**src/rtl/z_core_div_unit_if.sv**
```systemverilog
`default_nettype none
// ============================================================================
// Module   : z_core_div_unit_if
// Brief    : Start/done handshake and operand/result bundle for the Z-Core
//            iterative divider. The master issues operations; the slave is the
//            divider itself.
// Revision : 1.0  initial release
// ============================================================================
interface z_core_div_unit_if #(
  parameter int XLEN = 32
);
  logic            start;
  logic [XLEN-1:0] op1;
  logic [XLEN-1:0] op2;
  logic            div_signed;
  logic            busy;
  logic            done;
  logic [XLEN-1:0] quotient;
  logic [XLEN-1:0] remainder;

  modport master (
    output start, op1, op2, div_signed,
    input  busy, done, quotient, remainder
  );

  modport slave (
    input  start, op1, op2, div_signed,
    output busy, done, quotient, remainder
  );
endinterface
`default_nettype wire

```
**src/rtl/z_core_div_unit.sv**
```systemverilog
`default_nettype none
// ============================================================================
// Module   : z_core_div_unit
// Brief    : Iterative radix-2 restoring divider for DIV/DIVU/REM/REMU.
//            Operands are reduced to magnitudes on the start edge, XLEN
//            restoring steps produce the unsigned quotient and remainder, and a
//            final cycle restores the signs. Divide-by-zero and signed
//            overflow skip the iteration and finish one edge after start.
// Revision : 1.0  initial release
// ============================================================================
module z_core_div_unit #(
  parameter int XLEN = 32
) (
  input  wire logic        clk,
  input  wire logic        rstn,
  z_core_div_unit_if.slave bus
);

  localparam int CNT_W = $clog2(XLEN);

  localparam logic [1:0] c_IDLE = 2'd0;
  localparam logic [1:0] c_CALC = 2'd1;
  localparam logic [1:0] c_FIX  = 2'd2;

  localparam logic [CNT_W-1:0] c_CNT_LAST = CNT_W'(XLEN - 1);
  localparam logic [CNT_W-1:0] c_CNT_ONE  = CNT_W'(1);
  localparam logic [XLEN-1:0]  c_MIN_NEG  = {1'b1, {(XLEN-1){1'b0}}};

  logic [1:0]       r_state;
  logic [CNT_W-1:0] r_cnt;
  logic [XLEN-1:0]  r_dvd;      // dividend shifting out, quotient shifting in
  logic [XLEN-1:0]  r_rem;      // partial remainder (unsigned magnitude)
  logic [XLEN-1:0]  r_dvs;      // divisor magnitude
  logic             r_q_neg;
  logic             r_r_neg;
  logic             r_special;  // result already final, skip sign correction
  logic             r_busy;
  logic             r_done;
  logic [XLEN-1:0]  r_quotient;
  logic [XLEN-1:0]  r_remainder;

  logic             w_op1_neg;
  logic             w_op2_neg;
  logic [XLEN-1:0]  w_mag1;
  logic [XLEN-1:0]  w_mag2;
  logic             w_div_zero;
  logic             w_overflow;
  logic [XLEN:0]    w_shift;
  logic [XLEN:0]    w_trial;
  logic             w_fits;
  logic [XLEN-1:0]  w_q_fix;
  logic [XLEN-1:0]  w_r_fix;

  assign w_op1_neg  = bus.div_signed & bus.op1[XLEN-1];
  assign w_op2_neg  = bus.div_signed & bus.op2[XLEN-1];
  assign w_mag1     = w_op1_neg ? -bus.op1 : bus.op1;
  assign w_mag2     = w_op2_neg ? -bus.op2 : bus.op2;
  assign w_div_zero = (bus.op2 == '0);
  assign w_overflow = bus.div_signed && (bus.op1 == c_MIN_NEG) && (bus.op2 == '1);

  // The shifted partial remainder keeps its top bit: with an unsigned divisor
  // above 2^(XLEN-1) the remainder itself can have its MSB set, so the trial
  // subtraction is carried out one bit wider than the operands.
  assign w_shift = {r_rem, r_dvd[XLEN-1]};
  assign w_trial = w_shift - {1'b0, r_dvs};
  assign w_fits  = ~w_trial[XLEN];

  assign w_q_fix = (r_q_neg && !r_special) ? -r_dvd : r_dvd;
  assign w_r_fix = (r_r_neg && !r_special) ? -r_rem : r_rem;

  // Control FSM plus datapath: capture, restoring iteration, sign fix-up.
  always_ff @(posedge clk or negedge rstn) begin
    if (!rstn) begin
      r_state     <= c_IDLE;
      r_cnt       <= '0;
      r_dvd       <= '0;
      r_rem       <= '0;
      r_dvs       <= '0;
      r_q_neg     <= 1'b0;
      r_r_neg     <= 1'b0;
      r_special   <= 1'b0;
      r_busy      <= 1'b0;
      r_done      <= 1'b0;
      r_quotient  <= '0;
      r_remainder <= '0;
    end else begin
      r_done <= 1'b0;
      case (r_state)
        c_IDLE: begin
          if (bus.start) begin
            r_busy  <= 1'b1;
            r_q_neg <= w_op1_neg ^ w_op2_neg;
            r_r_neg <= w_op1_neg;
            r_dvs   <= w_mag2;
            if (w_div_zero) begin
              r_dvd     <= '1;
              r_rem     <= bus.op1;
              r_special <= 1'b1;
              r_state   <= c_FIX;
            end else if (w_overflow) begin
              r_dvd     <= bus.op1;
              r_rem     <= '0;
              r_special <= 1'b1;
              r_state   <= c_FIX;
            end else begin
              r_dvd     <= w_mag1;
              r_rem     <= '0;
              r_special <= 1'b0;
              r_cnt     <= c_CNT_LAST;
              r_state   <= c_CALC;
            end
          end
        end
        c_CALC: begin
          r_dvd <= {r_dvd[XLEN-2:0], w_fits};
          r_rem <= w_fits ? w_trial[XLEN-1:0] : w_shift[XLEN-1:0];
          r_cnt <= r_cnt - c_CNT_ONE;
          if (r_cnt == '0) begin
            r_state <= c_FIX;
          end
        end
        c_FIX: begin
          r_quotient  <= w_q_fix;
          r_remainder <= w_r_fix;
          r_done      <= 1'b1;
          r_busy      <= 1'b0;
          r_state     <= c_IDLE;
        end
        default: begin
          r_state <= c_IDLE;
          r_busy  <= 1'b0;
        end
      endcase
    end
  end

  assign bus.busy      = r_busy;
  assign bus.done      = r_done;
  assign bus.quotient  = r_quotient;
  assign bus.remainder = r_remainder;

endmodule
`default_nettype wire

```
**src/flat_wrapper.sv**
```systemverilog
// flat-port wrapper written by rule: the top's interface ports become plain ports
module z_core_div_unit_flat 
#(
  parameter int XLEN = 32
)
  (clk, rstn, bus_start, bus_op1, bus_op2, bus_div_signed, bus_busy, bus_done, bus_quotient, bus_remainder);
  z_core_div_unit_if #(.XLEN(XLEN)) bus_i ();
  input  wire logic clk;
  input  wire logic rstn;
  input wire logic [$bits(bus_i.start)-1:0] bus_start;
  input wire logic [$bits(bus_i.op1)-1:0] bus_op1;
  input wire logic [$bits(bus_i.op2)-1:0] bus_op2;
  input wire logic [$bits(bus_i.div_signed)-1:0] bus_div_signed;
  output wire logic [$bits(bus_i.busy)-1:0] bus_busy;
  output wire logic [$bits(bus_i.done)-1:0] bus_done;
  output wire logic [$bits(bus_i.quotient)-1:0] bus_quotient;
  output wire logic [$bits(bus_i.remainder)-1:0] bus_remainder;
  assign bus_i.start = bus_start;
  assign bus_i.op1 = bus_op1;
  assign bus_i.op2 = bus_op2;
  assign bus_i.div_signed = bus_div_signed;
  assign bus_busy = bus_i.busy;
  assign bus_done = bus_i.done;
  assign bus_quotient = bus_i.quotient;
  assign bus_remainder = bus_i.remainder;
  z_core_div_unit #(.XLEN(XLEN)) u_core (.clk(clk), .rstn(rstn), .bus(bus_i));
endmodule
```
**config.mk**
```make
export PLATFORM = asap7
export DESIGN_NAME = z_core_div_unit_flat
export DESIGN_NICKNAME = d
export VERILOG_FILES = /design/src/rtl/z_core_div_unit_if.sv /design/src/rtl/z_core_div_unit.sv /design/src/flat_wrapper.sv
export SDC_FILE = /design/constraint.sdc
export NUM_CORES = 1
export LEC_CHECK = 0
export ABC_AREA = 1
export BUFFER_PORTS_ARGS = -buffer_cell BUFx2_ASAP7_75t_R
export CAP_MARGIN = 5
export CORE_ASPECT_RATIO = 0.9
export CORE_MARGIN = 3
export CORE_UTILIZATION = 62
export CORNER = TC
export CTS_BUF_LIST = BUFx8_ASAP7_75t_R BUFx16f_ASAP7_75t_R
export CTS_CLUSTER_DIAMETER = 10
export DETAILED_ROUTE_END_ITERATION = 7
export HOLD_SLACK_MARGIN = 2.0
export PLACE_DENSITY = 0.81
export RECOVER_POWER = 25
export SETUP_SLACK_MARGIN = 40.0
export SLEW_MARGIN = 20
export SYNTH_ARGS = -nofsm -noshare
export SYNTH_HDL_FRONTEND = slang
export SYNTH_SLANG_ARGS = --single-unit
export TNS_END_PERCENT = 50
```
**constraint.sdc**
```tcl
# times in ps, capacitances in fF
create_clock -name clk -period 500 [get_ports clk]
set_clock_uncertainty 15 [all_clocks]
set_input_delay 125 -clock clk [delete_from_list [all_inputs] [get_ports clk]]
set_output_delay 125 -clock clk [all_outputs]
set_load 10 [all_outputs]
```
**asap7_excerpts/config.mk**
```make
# From asap7/config.mk (excerpt)
# The design's config.mk overrides what is set with ?=.
export DONT_USE_CELLS          = *x1p*_ASAP7* *xp*_ASAP7*
export DONT_USE_CELLS          += SDF* ICG*
export MIN_ROUTING_LAYER       ?= M2
export MIN_CLK_ROUTING_LAYER   ?= M4
export MAX_ROUTING_LAYER       ?= M7
```
**asap7_excerpts/tech.lef**
```lef
# From asap7/lef/asap7_tech_1x_201209.lef (excerpt)
LAYER M1
  TYPE ROUTING ;
  DIRECTION VERTICAL ;
  PITCH 0.036 ;
  WIDTH 0.018 ;
END M1
LAYER M2
  TYPE ROUTING ;
  DIRECTION HORIZONTAL ;
  WIDTH 0.018 ;
  PITCH 0.045 0.036 ;
END M2
LAYER M3
  TYPE ROUTING ;
  DIRECTION VERTICAL ;
  PITCH 0.036 ;
  WIDTH 0.018 ;
END M3
LAYER M4
  TYPE ROUTING ;
  DIRECTION HORIZONTAL ;
  PITCH 0.048 ;
  WIDTH 0.024 ;
END M4
LAYER M5
  TYPE ROUTING ;
  DIRECTION VERTICAL ;
  PITCH 0.048 ;
  WIDTH 0.024 ;
END M5
LAYER M6
  TYPE ROUTING ;
  DIRECTION HORIZONTAL ;
  PITCH 0.064 ;
  WIDTH 0.032 ;
END M6
LAYER M7
  TYPE ROUTING ;
  DIRECTION VERTICAL ;
  PITCH 0.064 ;
  WIDTH 0.032 ;
  TYPE ROUTING ;
  DIRECTION VERTICAL ;
END M7
# From asap7/lef/asap7sc7p5t_28_R_1x_220121a.lef (excerpt)
SITE asap7sc7p5t
  CLASS CORE ;
  SIZE 0.054 BY 0.270 ;
END asap7sc7p5t
```
**asap7_excerpts/setRC.tcl**
```tcl
# From asap7/setRC.tcl (excerpt)
# kohm/um and fF/um, for estimates until the routed wires are extracted.
set_layer_rc -layer M2 -resistance 4.62311E-02 -capacitance 1.84542E-01
set_layer_rc -layer M3 -resistance 3.63251E-02 -capacitance 1.53955E-01
set_layer_rc -layer M4 -resistance 2.03083E-02 -capacitance 1.89434E-01
set_layer_rc -layer M5 -resistance 1.93005E-02 -capacitance 1.71593E-01
set_layer_rc -layer M6 -resistance 1.18619E-02 -capacitance 1.76146E-01
set_layer_rc -layer M7 -resistance 1.25311E-02 -capacitance 1.47030E-01
set_wire_rc -signal -resistance 3.23151E-02 -capacitance 1.73323E-01
set_wire_rc -clock -resistance 5.13971E-02 -capacitance 1.44549E-01
```
**asap7_excerpts/cells.lib**
```liberty
/* Parts of the Liberty data used for synthesis and timing (excerpt, values as in the source).
   Cells: for some kinds of gate, the type with the most instances after synthesis (run 1). It also
   covers part of the worst setup path after synthesis (run 1). Delay tables are given for some arcs
   of that path. Of an arc's conditions, only those that set its delay on the path are kept. All
   files have the units and conditions of the first. Other cells, attributes and tables are omitted.
   */
/* asap7/lib/NLDM/asap7sc7p5t_AO_RVT_TT_nldm_211120.lib.gz */
library (asap7sc7p5t_AO_RVT_TT_nldm_211120) {
  delay_model : table_lookup;
  capacitive_load_unit (1,ff);
  leakage_power_unit : "1pW";
  time_unit : "1ps";
  voltage_unit : "1V";
  nom_temperature : 25;
  nom_voltage : 0.7;
  operating_conditions (PVT_0P7V_25C) {
    process : 1;
    temperature : 25;
    voltage : 0.7;
  }
  lu_table_template (delay_template_7x7_x1) {
    variable_1 : input_net_transition;
    variable_2 : total_output_net_capacitance;
  }
  cell (AOI21x1_ASAP7_75t_R) {
    area : 0.11664;
    leakage_power () {
      value : 126.959;
    }
    pin (Y) {
      direction : output;
      function : "(!A1 * !B) + (!A2 * !B)";
      timing () {
        related_pin : "B";
        timing_sense : negative_unate;
        timing_type : combinational;
        when : "(A1 * !A2)";
        cell_rise (delay_template_7x7_x1) {
          index_1 ("5, 10, 20, 40, 80, 160, 320");
          index_2 ("0.36, 0.72, 1.44, 2.88, 5.76, 11.52, 23.04");
          values ( \
            "8.80199, 10.2761, 13.1697, 18.8431, 30.0584, 52.3643, 96.8933", \
            "10.3047, 11.7541, 14.7002, 20.4118, 31.6265, 53.9589, 98.4339", \
            "13.0771, 14.8806, 17.9231, 23.5692, 34.8207, 57.2122, 101.641", \
            "16.8376, 19.17, 23.2923, 30.0869, 41.5055, 63.7484, 108.211", \
            "21.7051, 24.8988, 30.3837, 39.5375, 54.1464, 77.5279, 121.396", \
            "28.1571, 32.4026, 39.7459, 52.1511, 71.3536, 102.296, 149.052", \
            "36.7224, 42.3474, 52.0501, 68.4358, 94.4841, 135.466, 197.9" \
          );
        }
      }
    }
    pin (A1) {
      direction : input;
      capacitance : 1.11252;
    }
    pin (A2) {
      direction : input;
      capacitance : 0.963289;
    }
    pin (B) {
      direction : input;
      capacitance : 1.13437;
    }
  }
}
/* asap7/lib/NLDM/asap7sc7p5t_INVBUF_RVT_TT_nldm_220122.lib.gz */
library (asap7sc7p5t_INVBUF_RVT_TT_nldm_211120) {
  cell (INVx1_ASAP7_75t_R) {
    area : 0.04374;
    leakage_power () {
      value : 51.1588;
    }
    pin (Y) {
      direction : output;
      function : "!A";
    }
    pin (A) {
      direction : input;
      capacitance : 0.619928;
    }
  }
}
/* asap7/lib/NLDM/asap7sc7p5t_SEQ_RVT_TT_nldm_220123.lib */
library (asap7sc7p5t_SEQ_RVT_TT_nldm_220123) {
  cell (DFFASRHQNx1_ASAP7_75t_R) {
    area : 0.37908;
    leakage_power () {
      value : 288.555;
    }
    pin (QN) {
      direction : output;
      function : "IQN";
    }
    pin (CLK) {
      direction : input;
      capacitance : 0.462899;
    }
    pin (D) {
      direction : input;
      capacitance : 0.561679;
    }
    pin (RESETN) {
      direction : input;
      capacitance : 0.73979;
    }
    pin (SETN) {
      direction : input;
      capacitance : 1.07945;
    }
    ff (IQN,IQNN) {
      clear : "!SETN";
      clocked_on : "CLK";
      next_state : "!D";
      preset : "!RESETN";
    }
  }
}
/* asap7/lib/NLDM/asap7sc7p5t_SIMPLE_RVT_TT_nldm_211120.lib.gz */
library (asap7sc7p5t_SIMPLE_RVT_TT_nldm_211120) {
  lu_table_template (delay_template_7x7_x1) {
    variable_1 : input_net_transition;
    variable_2 : total_output_net_capacitance;
  }
  cell (NAND2x1_ASAP7_75t_R) {
    area : 0.08748;
    leakage_power () {
      value : 91.2355;
    }
    pin (Y) {
      direction : output;
      function : "(!A) + (!B)";
    }
    pin (A) {
      direction : input;
      capacitance : 0.990183;
    }
    pin (B) {
      direction : input;
      capacitance : 0.990331;
    }
  }
  cell (NAND2x2_ASAP7_75t_R) {
    area : 0.1458;
    pin (Y) {
      direction : output;
      function : "(!A) + (!B)";
      timing () {
        related_pin : "A";
        timing_sense : negative_unate;
        timing_type : combinational;
        cell_rise (delay_template_7x7_x1) {
          index_1 ("5, 10, 20, 40, 80, 160, 320");
          index_2 ("1.44, 2.88, 5.76, 11.52, 23.04, 46.08, 92.16");
          values ( \
            "10.308, 13.3441, 19.0595, 30.568, 53.4593, 99.1586, 190.513", \
            "12.0015, 14.9962, 20.89, 32.3737, 55.2773, 100.898, 192.259", \
            "15.6461, 18.69, 24.5359, 36.0475, 58.9927, 104.532, 195.885", \
            "21.1904, 25.2834, 32.0861, 43.7188, 66.3631, 112.205, 203.298", \
            "28.903, 34.6813, 43.8463, 58.3173, 81.7271, 126.992, 217.873", \
            "40.2223, 47.9293, 60.3941, 80.5302, 110.895, 157.637, 248.58", \
            "56.9282, 67.1518, 84.3181, 111.403, 153.341, 214.891, 310.729" \
          );
        }
      }
    }
    pin (A) {
      direction : input;
      capacitance : 1.92205;
    }
    pin (B) {
      direction : input;
      capacitance : 2.03952;
    }
  }
  cell (NOR2x1_ASAP7_75t_R) {
    area : 0.08748;
    leakage_power () {
      value : 82.0628;
    }
    pin (Y) {
      direction : output;
      function : "(!A * !B)";
    }
    pin (A) {
      direction : input;
      capacitance : 1.00136;
    }
    pin (B) {
      direction : input;
      capacitance : 1.01718;
    }
  }
}
```
* After elaboration in Yosys (flattened, before gate mapping)
Cells that the tools add are included.
Word-level totals: register bits after elaboration 172, input bits 68, logic and storage cells 71
Operators by class: add/sub/neg operators 6, eq/ne operators 8, muxes and demuxes 26, bitwise operators 5, reductions and logical operators 14
Operators with widths (number):
- $mux 32 | 10
- $neg 32->32 | 4
- $pmux 32 s2 | 2
- $eq 32x32->1 const B | 2
- $sub 33x32->33 | 1
- $logic_not 32->1 | 1
- $mux 5 | 3
- $pmux 5 s2 | 1
- $mux 2 | 4
- $reduce_and 2->1 | 4
- $ne 2x2->1 const B | 3
- $logic_not 5->1 | 1
- $sub 5x1->5 const B | 1
- $logic_and 1x1->1 | 4
- $mux 1 | 4
- $pmux 2 s2 | 1
- $reduce_and 4->1 | 1
- $and 1x1->1 | 2
- $eq 2x1->1 const B | 1
- $eq 2x2->1 const B | 1
- $logic_not 2->1 | 1
- $ne 2x1->1 const B | 1
- $not 1->1 | 2
- $pmux 1 s2 | 1
- 3 further kinds | 3

* Logic depth before layout (Yosys ltp)
Gate-level depths: netlist (run 1).
word-level depth 7, gate-level depth with buffers 16, depth with buffers taken out 14

* Worst setup path before layout (run 1)
OpenSTA, ideal clock, no wires.
path kind reg-to-reg, start reg u_core.r_dvd[31], end reg u_core.r_rem[21], library setup time 22.4 ps, arrival time 392.5 ps, path slack 70.1 ps, stages on the path, launching flop included 15, path buffers 1, cell sequence DFFASRHQNx1 -> INVx1 -> NOR2x1 -> FAx1 -> INVx1 -> AOI21x1 -> OAI21x1 -> OAI21x1 -> NAND2x1 -> AOI21x1 -> OAI21x1 -> NAND2x2 -> BUFx4f -> OAI21x1 -> AOI21x1
On the way: word-level cells in the longest chain between the ends 3
RTL lines:
- start: declaration | line z_core_div_unit.sv:31 | logic [XLEN-1:0] r_dvd;
- start signal: assignment | line z_core_div_unit.sv:101 | r_dvd <= bus.op1;
- start signal: assignment | line z_core_div_unit.sv:106 | r_dvd <= w_mag1;
- start signal: assignment | line z_core_div_unit.sv:115 | r_dvd <= {r_dvd[XLEN-2:0], w_fits};
- $sub 33x32->33 | line z_core_div_unit.sv:65 | assign w_trial = w_shift - {1'b0, r_dvs};
- $mux 32 | line z_core_div_unit.sv:116 | r_rem <= w_fits ? w_trial[XLEN-1:0] : w_shift[XLEN-1:0];
- $pmux 32 s2 | line z_core_div_unit.sv:88 | case (r_state)
- end signal: assignment | line z_core_div_unit.sv:97 | r_rem <= bus.op1;
- end signal: assignment | line z_core_div_unit.sv:116
- end: declaration | line z_core_div_unit.sv:32 | logic [XLEN-1:0] r_rem;
Every way passes these cells. A chain may end at the register's enable or synchronous reset.

* Final worst setup path (run 1)
start reg u_core.r_rem[10], end reg u_core.r_rem[13]
On the way: word-level cells in the longest chain between the ends 3
RTL lines (line):
- $sub 33x32->33 | z_core_div_unit.sv:65
- $mux 32 | z_core_div_unit.sv:116
- $pmux 32 s2 | z_core_div_unit.sv:88
Every way passes these cells.

* Cells and area after synthesis (run 1), for the excerpt's cell types
Cells by type:
- NOR2x1 | number 270, total area 23.620 um^2
- INVx1 | number 261, total area 11.416 um^2
- DFFASRHQNx1 | number 172, total area 65.202 um^2
- AOI21x1 | number 171, total area 19.945 um^2
- NAND2x1 | number 141, total area 12.335 um^2
- NAND2x2 | number 6, total area 0.875 um^2
- types not in the excerpt (32) | number 840, total area 95.237 um^2
- total | number 1861, total area 228.629 um^2

* Slew, load and delay along the worst setup path after synthesis (run 1)
OpenSTA, ideal clock, no wires.
Start of the path: path kind reg-to-reg, launch clock arrival 0.0 ps
Arc by arc:
- DFFASRHQNx1 | timing arc CLK -> QN, edge in and out rise -> fall, slew at the input 0.0 ps, fanout 4, load 3.34 fF, arc delay 67.6 ps, output arrival 67.6 ps
- INVx1 | timing arc A -> Y, edge in and out fall -> rise, slew at the input 41.1 ps, fanout 3, load 3.26 fF, arc delay 30.1 ps, output arrival 97.7 ps
- NOR2x1 | timing arc B -> Y, edge in and out rise -> fall, slew at the input 37.2 ps, fanout 2, load 2.75 fF, arc delay 24.7 ps, output arrival 122.4 ps
- FAx1 | timing arc CI -> CON, edge in and out fall -> rise, slew at the input 29.6 ps, fanout 2, load 1.87 fF, arc delay 35.5 ps, output arrival 158.0 ps
- INVx1 | timing arc A -> Y, edge in and out rise -> fall, slew at the input 54.8 ps, fanout 2, load 1.67 fF, arc delay 21.3 ps, output arrival 179.2 ps
- AOI21x1 | timing arc B -> Y, edge in and out fall -> rise, slew at the input 23.7 ps, fanout 2, load 1.92 fF, arc delay 20.9 ps, output arrival 200.1 ps
- OAI21x1 | timing arc A2 -> Y, edge in and out rise -> fall, slew at the input 26.4 ps, fanout 2, load 1.97 fF, arc delay 16.3 ps, output arrival 216.4 ps
- OAI21x1 | timing arc A2 -> Y, edge in and out fall -> rise, slew at the input 21.0 ps, fanout 4, load 3.78 fF, arc delay 26.6 ps, output arrival 243.0 ps
- NAND2x1 | timing arc B -> Y, edge in and out rise -> fall, slew at the input 40.7 ps, fanout 2, load 1.95 fF, arc delay 19.2 ps, output arrival 262.2 ps
- AOI21x1 | timing arc A2 -> Y, edge in and out fall -> rise, slew at the input 22.8 ps, fanout 2, load 1.90 fF, arc delay 19.6 ps, output arrival 281.8 ps
- OAI21x1 | timing arc A2 -> Y, edge in and out rise -> fall, slew at the input 25.2 ps, fanout 3, load 2.93 fF, arc delay 19.1 ps, output arrival 300.9 ps
- NAND2x2 | timing arc A -> Y, edge in and out fall -> rise, slew at the input 28.6 ps, fanout 7, load 7.34 fF, arc delay 30.9 ps, output arrival 331.8 ps
- BUFx4f | timing arc A -> Y, edge in and out rise -> rise, slew at the input 41.6 ps, fanout 10, load 11.12 fF, arc delay 35.9 ps, output arrival 367.7 ps
- OAI21x1 | timing arc A1 -> Y, edge in and out rise -> fall, slew at the input 28.8 ps, fanout 1, load 0.96 fF, arc delay 12.5 ps, output arrival 380.2 ps
- AOI21x1 | timing arc A2 -> Y, edge in and out fall -> rise, slew at the input 15.5 ps, fanout 1, load 0.56 fF, arc delay 12.3 ps, output arrival 392.5 ps
End of the path: arrival time 392.5 ps, data required time 462.6 ps, path slack 70.1 ps

==> results of run 1 <==
==> registers in the layout, summed over array words and instances (netlist names) <==
name                  flops
u_core.r_special          1
u_core.r_dvd             32
u_core.r_state            2
u_core.r_r_neg            1
u_core.bus.quotient      32
u_core.r_cnt              5
u_core.bus.done           1
u_core.r_q_neg            1
u_core.r_dvs             32
u_core.r_rem             32
u_core.bus.busy           1
u_core.bus.remainder     32
==> final cells by class <==
| class | instances | area [um^2] | area share (%) |
|---|---|---|---|
| inverter | 264 | 11.62 | 4.549 |
| clock buffer | 18 | 5.482 | 2.146 |
| tie | 172 | 7.523 | 2.945 |
| tap | 132 | 3.849 | 1.507 |
| timing repair buffer | 202 | 16.17 | 6.330 |
| sequential | 172 | 65.20 | 25.52 |
| clock inverter | 14 | 1.793 | 0.7020 |
| multi-input combinational | 1331 | 143.8 | 56.30 |
==> final timing paths <==
check / endpoint / slack, ps / cells past startpoint
worst max-delay path: u_core.r_rem[13]$_DFFE_PN0P_ / 49 / 13
worst min-delay path: u_core.bus.quotient[2]$_DFFE_PN0P_ / 42 / 1
worst max register to register: u_core.r_rem[13]$_DFFE_PN0P_ / 49 / 13
worst min register to register: u_core.bus.quotient[2]$_DFFE_PN0P_ / 42 / 1
max in group asynchronous: u_core.bus.quotient[26]$_DFFE_PN0P_ / 239 / 2
min in group asynchronous: u_core.bus.remainder[3]$_DFFE_PN0P_ / 55 / 1
==> power groups by stage <==
| stage | Sequential [mW] | Combinational [mW] | Clock (mW) |
|---|---|---|---|
| after floorplan | 0.853 | 3.20 | 0 |
| after global placement | 0.931 | 3.49 | 0 |
| after detailed placement | 0.936 | 3.53 | 0 |
| after CTS | 0.929 | 3.55 | 0.441 |
| after global routing | 0.946 | 3.72 | 0.455 |
| final | 0.934 | 3.58 | 0.439 |
==> kinds of logic after synthesis <==
group           after synthesis
compound gates              535
xor+xnor                    170
fa+ha+maj                     2
buf+inv                     357
flops                       172
other cells                   1
simple gates                624
==> repair_timing <==
| item | CTS | global route |
|---|---|---|
| cloned | 0 | 0 |
| gates resized for setup | 2 | 2 |
| endpoints found under the setup margin | 19 | 31 |
| pin swaps | 1 | 2 |
| setup buffers | 1 | 4 |
==> cell usage after synthesis, types with 3 or more instances <==
master       instances
OAI22x1             21
BUFx6f               7
OR3x1               12
AOI22x1              3
NOR3x1              14
NAND2x2              6
BUFx2               58
AO21x1             152
OAI21x1            128
OR2x2                5
OA21x2              58
NOR2x1             270
NOR2x2               8
NAND2x1            141
AND4x1              22
DFFASRHQNx1        172
INVx2                3
INVx1              261
AND3x1              47
OR4x1                3
BUFx3               21
AOI21x1            171
AND5x1               3
XOR2x2             130
BUFx4f               5
AND2x2              77
NAND3x1             13
XNOR2x2             38
==> layer usage <==
layer,part of all wire [%],wire length [um]
M2,37,2001
M3,46,2498
M4,15,797
M5,3.2,174
M6,0.018,1
M7,0,0
==> through the flow <==
step	worst slack (ps)	utilization, %	hold slack [ps]	instances	area, um^2
CTS	40.27	70.92	34.74	2301	255.2
finish	49.26	70.98	42.04	2305	255.5
global placement	12.78	68.84	41.59	2268	247.7
global route	39.73	70.98	43.99	2305	255.5
detailed placement	5.217	68.84	42.31	2268	247.7
floorplan	70.07	-	39.76	2032	236.1
==> results.json, run 1 <==
{
  "drc": 0,
  "synth_area_leaders": "DFFASRHQNx1 29%, NOR2x1 10%, XOR2x2 9.1%, AOI21x1 8.7%, OAI21x1 6.5%",
  "startpoint_type": "register",
  "reg2reg_from": "u_core.r_rem[10]$_DFFE_PN0P_",
  "num-fill-cells": 1904,
  "clk_pin_slew_ps": 15,
  "cts_buffers": 17,
  "setup_violations": 0,
  "overflow": 0,
  "run_status": "complete, no violations",
  "critPathMostFrequentCell": "AOI21x1",
  "crit_start": "u_core.r_rem[10]$_DFFE_PN0P_",
  "antenna_left": 0,
  "grt_max_degree": 64,
  "yosys.area.top_type": "DFFASRHQNx1",
  "area_delta_synth_final_pct": 11.73,
  "yosysSeqAreaShare_pct": 28.52,
  "finalCriticalPeriod_ps": 450.7,
  "crit_buf_inv": 3,
  "vias": 16958,
  "report.final.slew_viol_count": 0,
  "h-tree-depth": 4,
  "use_m4_pct": 3.705,
  "hold_path_startpoint": "u_core.bus.quotient[2]$_DFFE_PN0P_",
  "min_period_over_period_pct": 90.15,
  "worstMarginPinSlew_ps": 229.2,
  "cts_max_path_buffers": 2,
  "grt-busiest-layer": "M2",
  "avgSynthCellArea_um2": 0.1229,
  "required_ps": 544,
  "ys_warn_count": 1,
  "rsz0062_at_grt": "no",
  "wl_per_cell_um": 2.374,
  "intPower_mw": 2.423,
  "diodes": 0,
  "cts_num_sinks": 172,
  "chipWidth_um": 26.24,
  "dieArea_um2": 635.5,
  "hold_path.class": "reg2reg",
  "initial_core_util_pct": 63.53,
  "netlist.area_leader.share_pct": 28.52,
  "p_clk_share_pct": 8.9,
  "grt_pass1_vias": 15091,
  "cts_root_buf": "BUFx8",
  "crit_path_top_delay_cell": "DFFASRHQNx1",
  "path_cells": "INVx1 -> NAND2x1 -> AOI21x1 -> AOI21x1 -> OAI21x1 -> INVx1 -> AOI21x1 -> OAI21x1 -> NAND2x2 -> BUFx10 -> AOI21x1 -> OAI21x1 -> AOI21x1",
  "p_leak_nw": 179.9,
  "ios": 134,
  "dr.first_iter.drc_count": 363,
  "ys_types": 38,
  "syn_inst": 1861,
  "critPathKind": "reg2reg",
  "portBuffers": 133,
  "max_cap_viol_count": 0,
  "gp_congestion": 0.6281,
  "cp-end-kind": "register",
  "ys_ff_latch": 172,
  "combPwrFrac_pct": 72.3,
  "hpwlAfterDp_mm": 4.530,
  "grt_pass1_wl_mm": 8.367,
  "netlist_area_um2": 228.6,
  "async_reset_ff_share_pct": 100.0,
  "nets": 2229,
  "synth_comb_area_leader": "simple AND/OR/NAND/NOR gates",
  "setup_tns_ps": 0,
  "relSlewSlack_pct": 28.36,
  "synthFlopType": "DFFASRHQNx1",
  "synthAdderAreaFrac_pct": 0.1467,
  "firstDrtPassIters": 4,
  "path_delay_family": "compound AO/OA/AOI/OAI gates",
  "p_seq_share_pct": 18.9,
  "mostFrequentLayoutCell": "NOR2x1",
  "mostFrequentLayoutCells": "270 x NOR2x1, 260 x INVx1, 172 x DFFASRHQNx1, 172 x TIEHIx1, 171 x AOI21x1",
  "core_um2": 359.9,
  "clk_latency_ps": 83,
  "crit_arrival_ps": 495,
  "worstPathMaxFanout": 26,
  "layout-drive-gt1-share_pct": 26.14,
  "use_m2_pct": 24.69,
  "synth-xor-area-share_pct": 11.94,
  "finalHoldViolCount": 0,
  "fmax_ghz": 2.219,
  "grt_util_all_layers_pct": 10.22,
  "wirelength_mm": 5.473,
  "p_switching_mw": 2.532,
  "power_mw": 4.956,
  "synthSimpleGateAreaFrac_pct": 25.50,
  "rows": 66,
  "synth_compound_gate_area_share_pct": 25.29,
  "hold_buffers": 0,
  "use_m3_pct": 19.27,
  "swShare_pct": 51.09,
  "cts_tree": "built",
  "vdd_drop_max_uv": 9896,
  "via_per_inst": 7.357,
  "power.density_nw_per_um2": 19400,
  "chipHeight_um": 24.22,
  "max_stage_delay_ps": 91
}
Note: power is estimated with default switching activity, not from simulation.
==> inputs of run 2 (changes only) <==
--- a/config.mk
+++ b/config.mk
@@ -10,13 +10,13 @@
 export CAP_MARGIN = 5
 export CORE_ASPECT_RATIO = 0.9
 export CORE_MARGIN = 3
-export CORE_UTILIZATION = 62
+export CORE_UTILIZATION = 56
 export CORNER = TC
 export CTS_BUF_LIST = BUFx8_ASAP7_75t_R BUFx16f_ASAP7_75t_R
 export CTS_CLUSTER_DIAMETER = 10
 export DETAILED_ROUTE_END_ITERATION = 7
 export HOLD_SLACK_MARGIN = 2.0
-export PLACE_DENSITY = 0.81
+export PLACE_DENSITY = 0.77
 export RECOVER_POWER = 25
 export SETUP_SLACK_MARGIN = 40.0
 export SLEW_MARGIN = 20
==> constraint.sdc (replaced) <==
# times in ps, capacitances in fF
create_clock -name clk -period 410 [get_ports clk]
set_clock_uncertainty 15 [all_clocks]
set_input_delay 102.5 -clock clk [delete_from_list [all_inputs] [get_ports clk]]
set_output_delay 102.5 -clock clk [all_outputs]
set_load 10 [all_outputs]
==> run 2 against run 1 <==
- cell area is 6.1% higher
- maximum frequency up 9.8%
- routed wire length is 5.4% higher
- non-clock buffer count up 144
- worst setup slack lost 50 ps
- global-route usage is 0.27 points lower
- core utilization decreased by 3.4 points
- clock power up 21%
- sequential share of layout area fell by 1.5 points
- first-iteration DRC count grew 9.1%
- the run now ends with negative setup slack unresolved
- die area increased by 8.1%
- sequential cell count is the same
==> results.json, run 2 (synthesized netlist as in run 1, its figures left out) <==
{
  "clk_pin_slew_ps": 19,
  "crit_buf_inv": 2,
  "initial_core_util_pct": 57.00,
  "wirelength_mm": 5.768,
  "clk_latency_ps": 83,
  "required_ps": 454,
  "hpwlAfterDp_mm": 4.785,
  "vdd_drop_max_uv": 9093,
  "power.density_nw_per_um2": 24000,
  "max_stage_delay_ps": 79,
  "seq_area_um2": 65.20,
  "relSlewSlack_pct": 19.92,
  "layout-drive-gt1-share_pct": 32.11,
  "fin_area_um2": 271.2,
  "p_leak_nw": 202.2,
  "report.final.slew_viol_count": 0,
  "hold_buffers": 0,
  "run_status": "complete, but fails checks",
  "core_um2": 401.1,
  "diodes": 0,
  "h-tree-depth": 4,
  "cts_buffers": 17,
  "startpoint_type": "register",
  "overflow": 0,
  "grt_pass1_vias": 15707,
  "r2r_setup_slack_ps": -0.6,
  "path_cells": "XNOR2x2 -> NAND2x1 -> NOR2x2 -> NAND2x1 -> INVx1 -> NAND2x1 -> AOI21x1 -> OAI21x1 -> NAND2x2 -> BUFx6f -> AOI21x1 -> OAI21x1 -> AOI21x1",
  "portBuffers": 133,
  "rows": 70,
  "worstMarginPinSlew_ps": 256.2,
  "fmax_ghz": 2.435,
  "antenna_left": 0,
  "placed_area_um2": 257.9,
  "finalHoldViolCount": 0,
  "worst_slack_ps": -0.6236,
  "worstPathMaxFanout": 10,
  "cp-end-kind": "register",
  "num-fill-cells": 2152,
  "chipHeight_um": 25.17,
  "max_cap_viol_count": 0,
  "cts_num_sinks": 172,
  "violations": "negative setup slack",
  "firstDrtPassIters": 4,
  "rsz0062_at_grt": "yes",
  "holdWs_ps": 34.33,
  "drc": 0,
  "power_mw": 6.507,
  "grt_pass1_wl_mm": 8.717,
  "crit_path_top_delay_cell": "DFFASRHQNx1",
  "setup_violations": 1,
  "min_period_over_period_pct": 100.2,
  "nets": 2373,
  "gp_congestion": 0.6206,
  "crit_arrival_ps": 455,
  "critPathKind": "reg2reg",
  "path_delay_family": "simple AND/OR/NAND/NOR gates",
  "mostFrequentLayoutCells": "253 x INVx1, 253 x NOR2x1, 179 x BUFx3",
  "hold_path.class": "in2reg",
  "multi_input_area_um2": 145.4,
  "cts_root_buf": "BUFx8",
  "wl_per_cell_um": 2.348,
  "vias": 17583,
  "cts_max_path_buffers": 2,
  "grt_util_all_layers_pct": 9.953,
  "finalCriticalPeriod_ps": 410.6,
  "via_per_inst": 7.156,
  "grt_max_degree": 64,
  "area_delta_synth_final_pct": 18.60,
  "dieArea_um2": 687.0,
  "ios": 134,
  "cts_tree": "built",
  "chipWidth_um": 27.30,
  "dr.first_iter.drc_count": 396
}
## run 2: changes by cell type in the layout (fill, tap and decap cells not counted), sizes merged
| cell | change |
|---|---|
| BUF | +143 |
| INV | +2 |
| CKINVDC | -1 |
## run 2: layer usage
metal | GRT usage [%] | routed length [um]
M7 | 0 | 0
M6 | 0 | 0
M5 | 2.325 | 161
M4 | 4.052 | 947
M3 | 18.46 | 2609
M2 | 23.89 | 2049
## run 2: tightest hold or removal path, stage by stage
cell and delay, ps:
BUFx2 22, AOI21x1 14, AOI21x1 9
## run 2: final timing paths
path | startpoint | endpoint | cells after the start
max in group asynchronous | rstn | u_core.bus.remainder[29]$_DFFE_PN0P_ | 2
setup reg to reg | u_core.r_rem[9]$_DFFE_PN0P_ | u_core.r_rem[21]$_DFFE_PN0P_ | 13
min in group asynchronous | rstn | u_core.bus.remainder[16]$_DFFE_PN0P_ | 1
hold reg to reg | u_core.bus.quotient[15]$_DFFE_PN0P_ | u_core.bus.quotient[15]$_DFFE_PN0P_ | 1
setup / recovery | u_core.r_rem[9]$_DFFE_PN0P_ | u_core.r_rem[21]$_DFFE_PN0P_ | 13
hold / removal | bus_op1[18] | u_core.r_rem[18]$_DFFE_PN0P_ | 3
## run 2: cell type report
| class | count | area share, % |
|---|---|---|
| multi-input combinational | 1331 | 53.61 |
| inverter | 264 | 4.323 |
| timing repair buffer | 346 | 11.18 |
| tie | 172 | 2.774 |
| clock buffer | 17 | 1.957 |
| sequential | 172 | 24.05 |
| tap | 140 | 1.506 |
| clock inverter | 15 | 0.5968 |
## run 2: metrics by stage
step,setup TNS [ps],util [%],setup slack (ps),cells
6_report,-0.6236,67.60,-0.6236,2457
2_1_floorplan,-53.55,-,-4.461,2032
3_5_place_dp,-369.6,64.31,-14.28,2369
5_1_grt,-78.94,67.60,-5.781,2457
4_1_cts,0,66.98,6.672,2433
3_3_place_gp,-157.6,64.31,-8.539,2369
## run 2: power by group
part / internal (mW) / switching, mW / total (mW) / leakage [nW]
combinational: 2.15 / 2.76 / 4.91 / 163
sequential: 0.832 / 0.229 / 1.06 / 29.3
clock: 0.295 / 0.238 / 0.533 / 10.1
## run 2: timing repair
item / CTS / global route
gates resized for setup: 20 / 14
gates cloned: 4 / 1
setup buffers: 28 / 23
endpoints found under the setup margin: 70 / 92
pin swaps: 18 / 23
==> inputs of run 3 (changes only) <==
--- a/config.mk
+++ b/config.mk
@@ -8,7 +8,7 @@
 export ABC_AREA = 1
 export BUFFER_PORTS_ARGS = -buffer_cell BUFx2_ASAP7_75t_R
 export CAP_MARGIN = 5
-export CORE_ASPECT_RATIO = 0.9
+export CORE_ASPECT_RATIO = 1.1
 export CORE_MARGIN = 3
 export CORE_UTILIZATION = 56
 export CORNER = TC
==> run 3 against run 2 <==
- the flow now finishes without violations
- maximum frequency is 0.79% higher
- critical path depth stayed put
- global-route usage is 0.25 points lower
- sequential share of layout area is 0.092 points higher
- core utilization hardly changed
- clock power is 1% higher
- cell area is 0.38% lower
- largest power group unchanged
==> results.json, run 3 (synthesized netlist as in run 1, its figures left out) <==
{
  "dr.first_iter.drc_count": 226,
  "gp_congestion": 0.5961,
  "crit_buf_inv": 2,
  "overflow": 0,
  "regToRegEndpoint": "u_core.r_rem[23]$_DFFE_PN0P_",
  "crit_arrival_ps": 451,
  "min_to": "u_core.r_dvs[31]$_DFFE_PN0P_",
  "max_stage_delay_ps": 74,
  "critPathKind": "reg2reg",
  "path_delay_family": "simple AND/OR/NAND/NOR gates",
  "cts_root_buf": "BUFx8",
  "cts_max_path_buffers": 2,
  "reg2reg_from": "u_core.r_rem[17]$_DFFE_PN0P_",
  "relSlewSlack_pct": 0.8442,
  "finalCriticalPeriod_ps": 407.4,
  "placement.setup.worst_slack_ps": -6.583,
  "wl_per_cell_um": 2.294,
  "hold_path_startpoint": "bus_op2[31]",
  "path_cells": "XOR2x2 -> NOR2x1 -> NAND2x2 -> NOR2x2 -> NAND2x1 -> INVx1 -> OAI21x1 -> NAND3x1 -> NAND2x2 -> BUFx4f -> AOI21x1 -> OAI21x1 -> AOI21x1",
  "portBuffers": 133,
  "startpoint_type": "register",
  "cts_buffers": 17,
  "grt_max_degree": 66,
  "required_ps": 454,
  "multi_input_area_um2": 145.4,
  "worst_slack_ps": 2.597,
  "wirelength_mm": 5.630,
  "min_period_over_period_pct": 99.37,
  "vias": 17498,
  "diodes": 0,
  "worstMarginPinSlew_ps": 317.3,
  "run_status": "complete, no violations",
  "layout-drive-gt1-share_pct": 31.57,
  "num-fill-cells": 2086,
  "clk_latency_ps": 82,
  "h-tree-depth": 4,
  "grt_util_all_layers_pct": 9.699,
  "power_mw": 6.389,
  "grt_pass1_wl_mm": 8.542,
  "core_um2": 399.7,
  "crit_path_top_delay_cell": "DFFASRHQNx1",
  "p_leak_nw": 199.3,
  "worstPathMaxFanout": 8,
  "antenna_left": 0,
  "fmax_ghz": 2.455,
  "max_cap_viol_count": 0,
  "hold_buffers": 0,
  "worstHoldPathCells": 3,
  "area_delta_synth_final_pct": 18.15,
  "cp-end-kind": "register",
  "via_per_inst": 7.130,
  "chipHeight_um": 27.19,
  "cts_tree": "built",
  "finalHoldViolCount": 0,
  "hold_path.class": "in2reg",
  "r2r_setup_slack_ps": 3,
  "initial_core_util_pct": 57.20,
  "drc": 0,
  "ios": 134,
  "power.density_nw_per_um2": 23650,
  "reg2reg_depth": 13,
  "report.final.slew_viol_count": 0,
  "chipWidth_um": 25.27,
  "vdd_drop_max_uv": 9560,
  "setup_violations": 0,
  "nets": 2356,
  "cts_num_sinks": 172,
  "rsz0062_at_grt": "yes",
  "clk_pin_slew_ps": 15,
  "holdWs_ps": 35.19,
  "firstDrtPassIters": 4,
  "grt_pass1_vias": 15635,
  "mostFrequentLayoutCells": "253 x INVx1, 252 x NOR2x1, 172 x DFFASRHQNx1, 172 x TIEHIx1",
  "seq_area_um2": 65.20,
  "dieArea_um2": 687.0,
  "rows": 77,
  "mostFrequentLayoutCell": "INVx1",
  "hpwlAfterDp_mm": 4.632
}
run 3: changes by cell type in the layout (fill, tap and decap cells not counted), sizes merged:
cell and change:
BUF -16, INV -3, CKINVDC +2
run 3: worst max-delay path by stage:
stage	startpoint	endpoint	slack, ps	cells after the start
finish	u_core.r_rem[17]$_DFFE_PN0P_	u_core.r_rem[23]$_DFFE_PN0P_	3	13
global route	u_core.r_dvd[31]$_DFFE_PN0P_	u_core.r_rem[7]$_DFFE_PN0P_	-7	15
CTS	u_core.r_dvd[31]$_DFFE_PN0P_	u_core.r_rem[21]$_DFFE_PN0P_	9	15
detailed placement	bus_op2[1]	u_core.r_rem[6]$_DFFE_PN0P_	-7	13
global placement	bus_op2[1]	u_core.r_rem[5]$_DFFE_PN0P_	-1	13
floorplan	u_core.r_dvd[31]$_DFFE_PN0P_	u_core.r_dvd[0]$_DFFE_PN0P_	-4	14
run 3: stage by stage:
| stage | std cells | TNS (ps) | util, % | instance area (um^2) |
|---|---|---|---|---|
| global placement | 2371 | -12.20 | 64.35 | 257.2 |
| finish | 2454 | 0 | 67.59 | 270.1 |
| floorplan | 2032 | -53.55 | - | 237.4 |
| CTS | 2433 | 0 | 66.94 | 267.5 |
| global route | 2454 | -63.21 | 67.59 | 270.1 |
| detailed placement | 2371 | -188.6 | 64.35 | 257.2 |
run 3: area by class of cell:
type	instances	share of cell area, %
repair buffers	329	10.47
multi-input cells	1331	53.84
flip-flops and latches	172	24.14
inverters	264	4.345
clock inverters	14	0.7341
clock buffers	18	2.029
well taps	154	1.662
tie cells	172	2.785
run 3: routing by layer:
layer / track usage [%] / vias to the layer above / routed length, um
M6: 0 / 0 / 1
M3: 19.17 / 1167 / 2680
M2: 22.87 / 9619 / 2028
M1: - / 6615 / -
M4: 3.003 / 95 / 765
M7: 0 / - / 0
M5: 2.124 / 2 / 155
run 3: timing repair:
item | in CTS | in global routing
gates cloned | 2 | 1
hold endpoints to repair | 0 | 0
setup endpoints to repair | 63 | 91
gates resized for setup | 9 | 19
setup buffers | 28 | 20
pin swaps | 15 | 43
run 3: worst min-delay path: stages:
cell     delay [ps]
BUFx2            19
NAND2x1          14
OAI22x1           9
run 3: power by group:
| part | switching (mW) | internal [mW] | total, mW |
|---|---|---|---|
| Combinational | 2.71 | 2.07 | 4.78 |
| Sequential | 0.236 | 0.832 | 1.07 |
| Clock | 0.237 | 0.303 | 0.539 |
| Total | 3.18 | 3.20 | 6.39 |
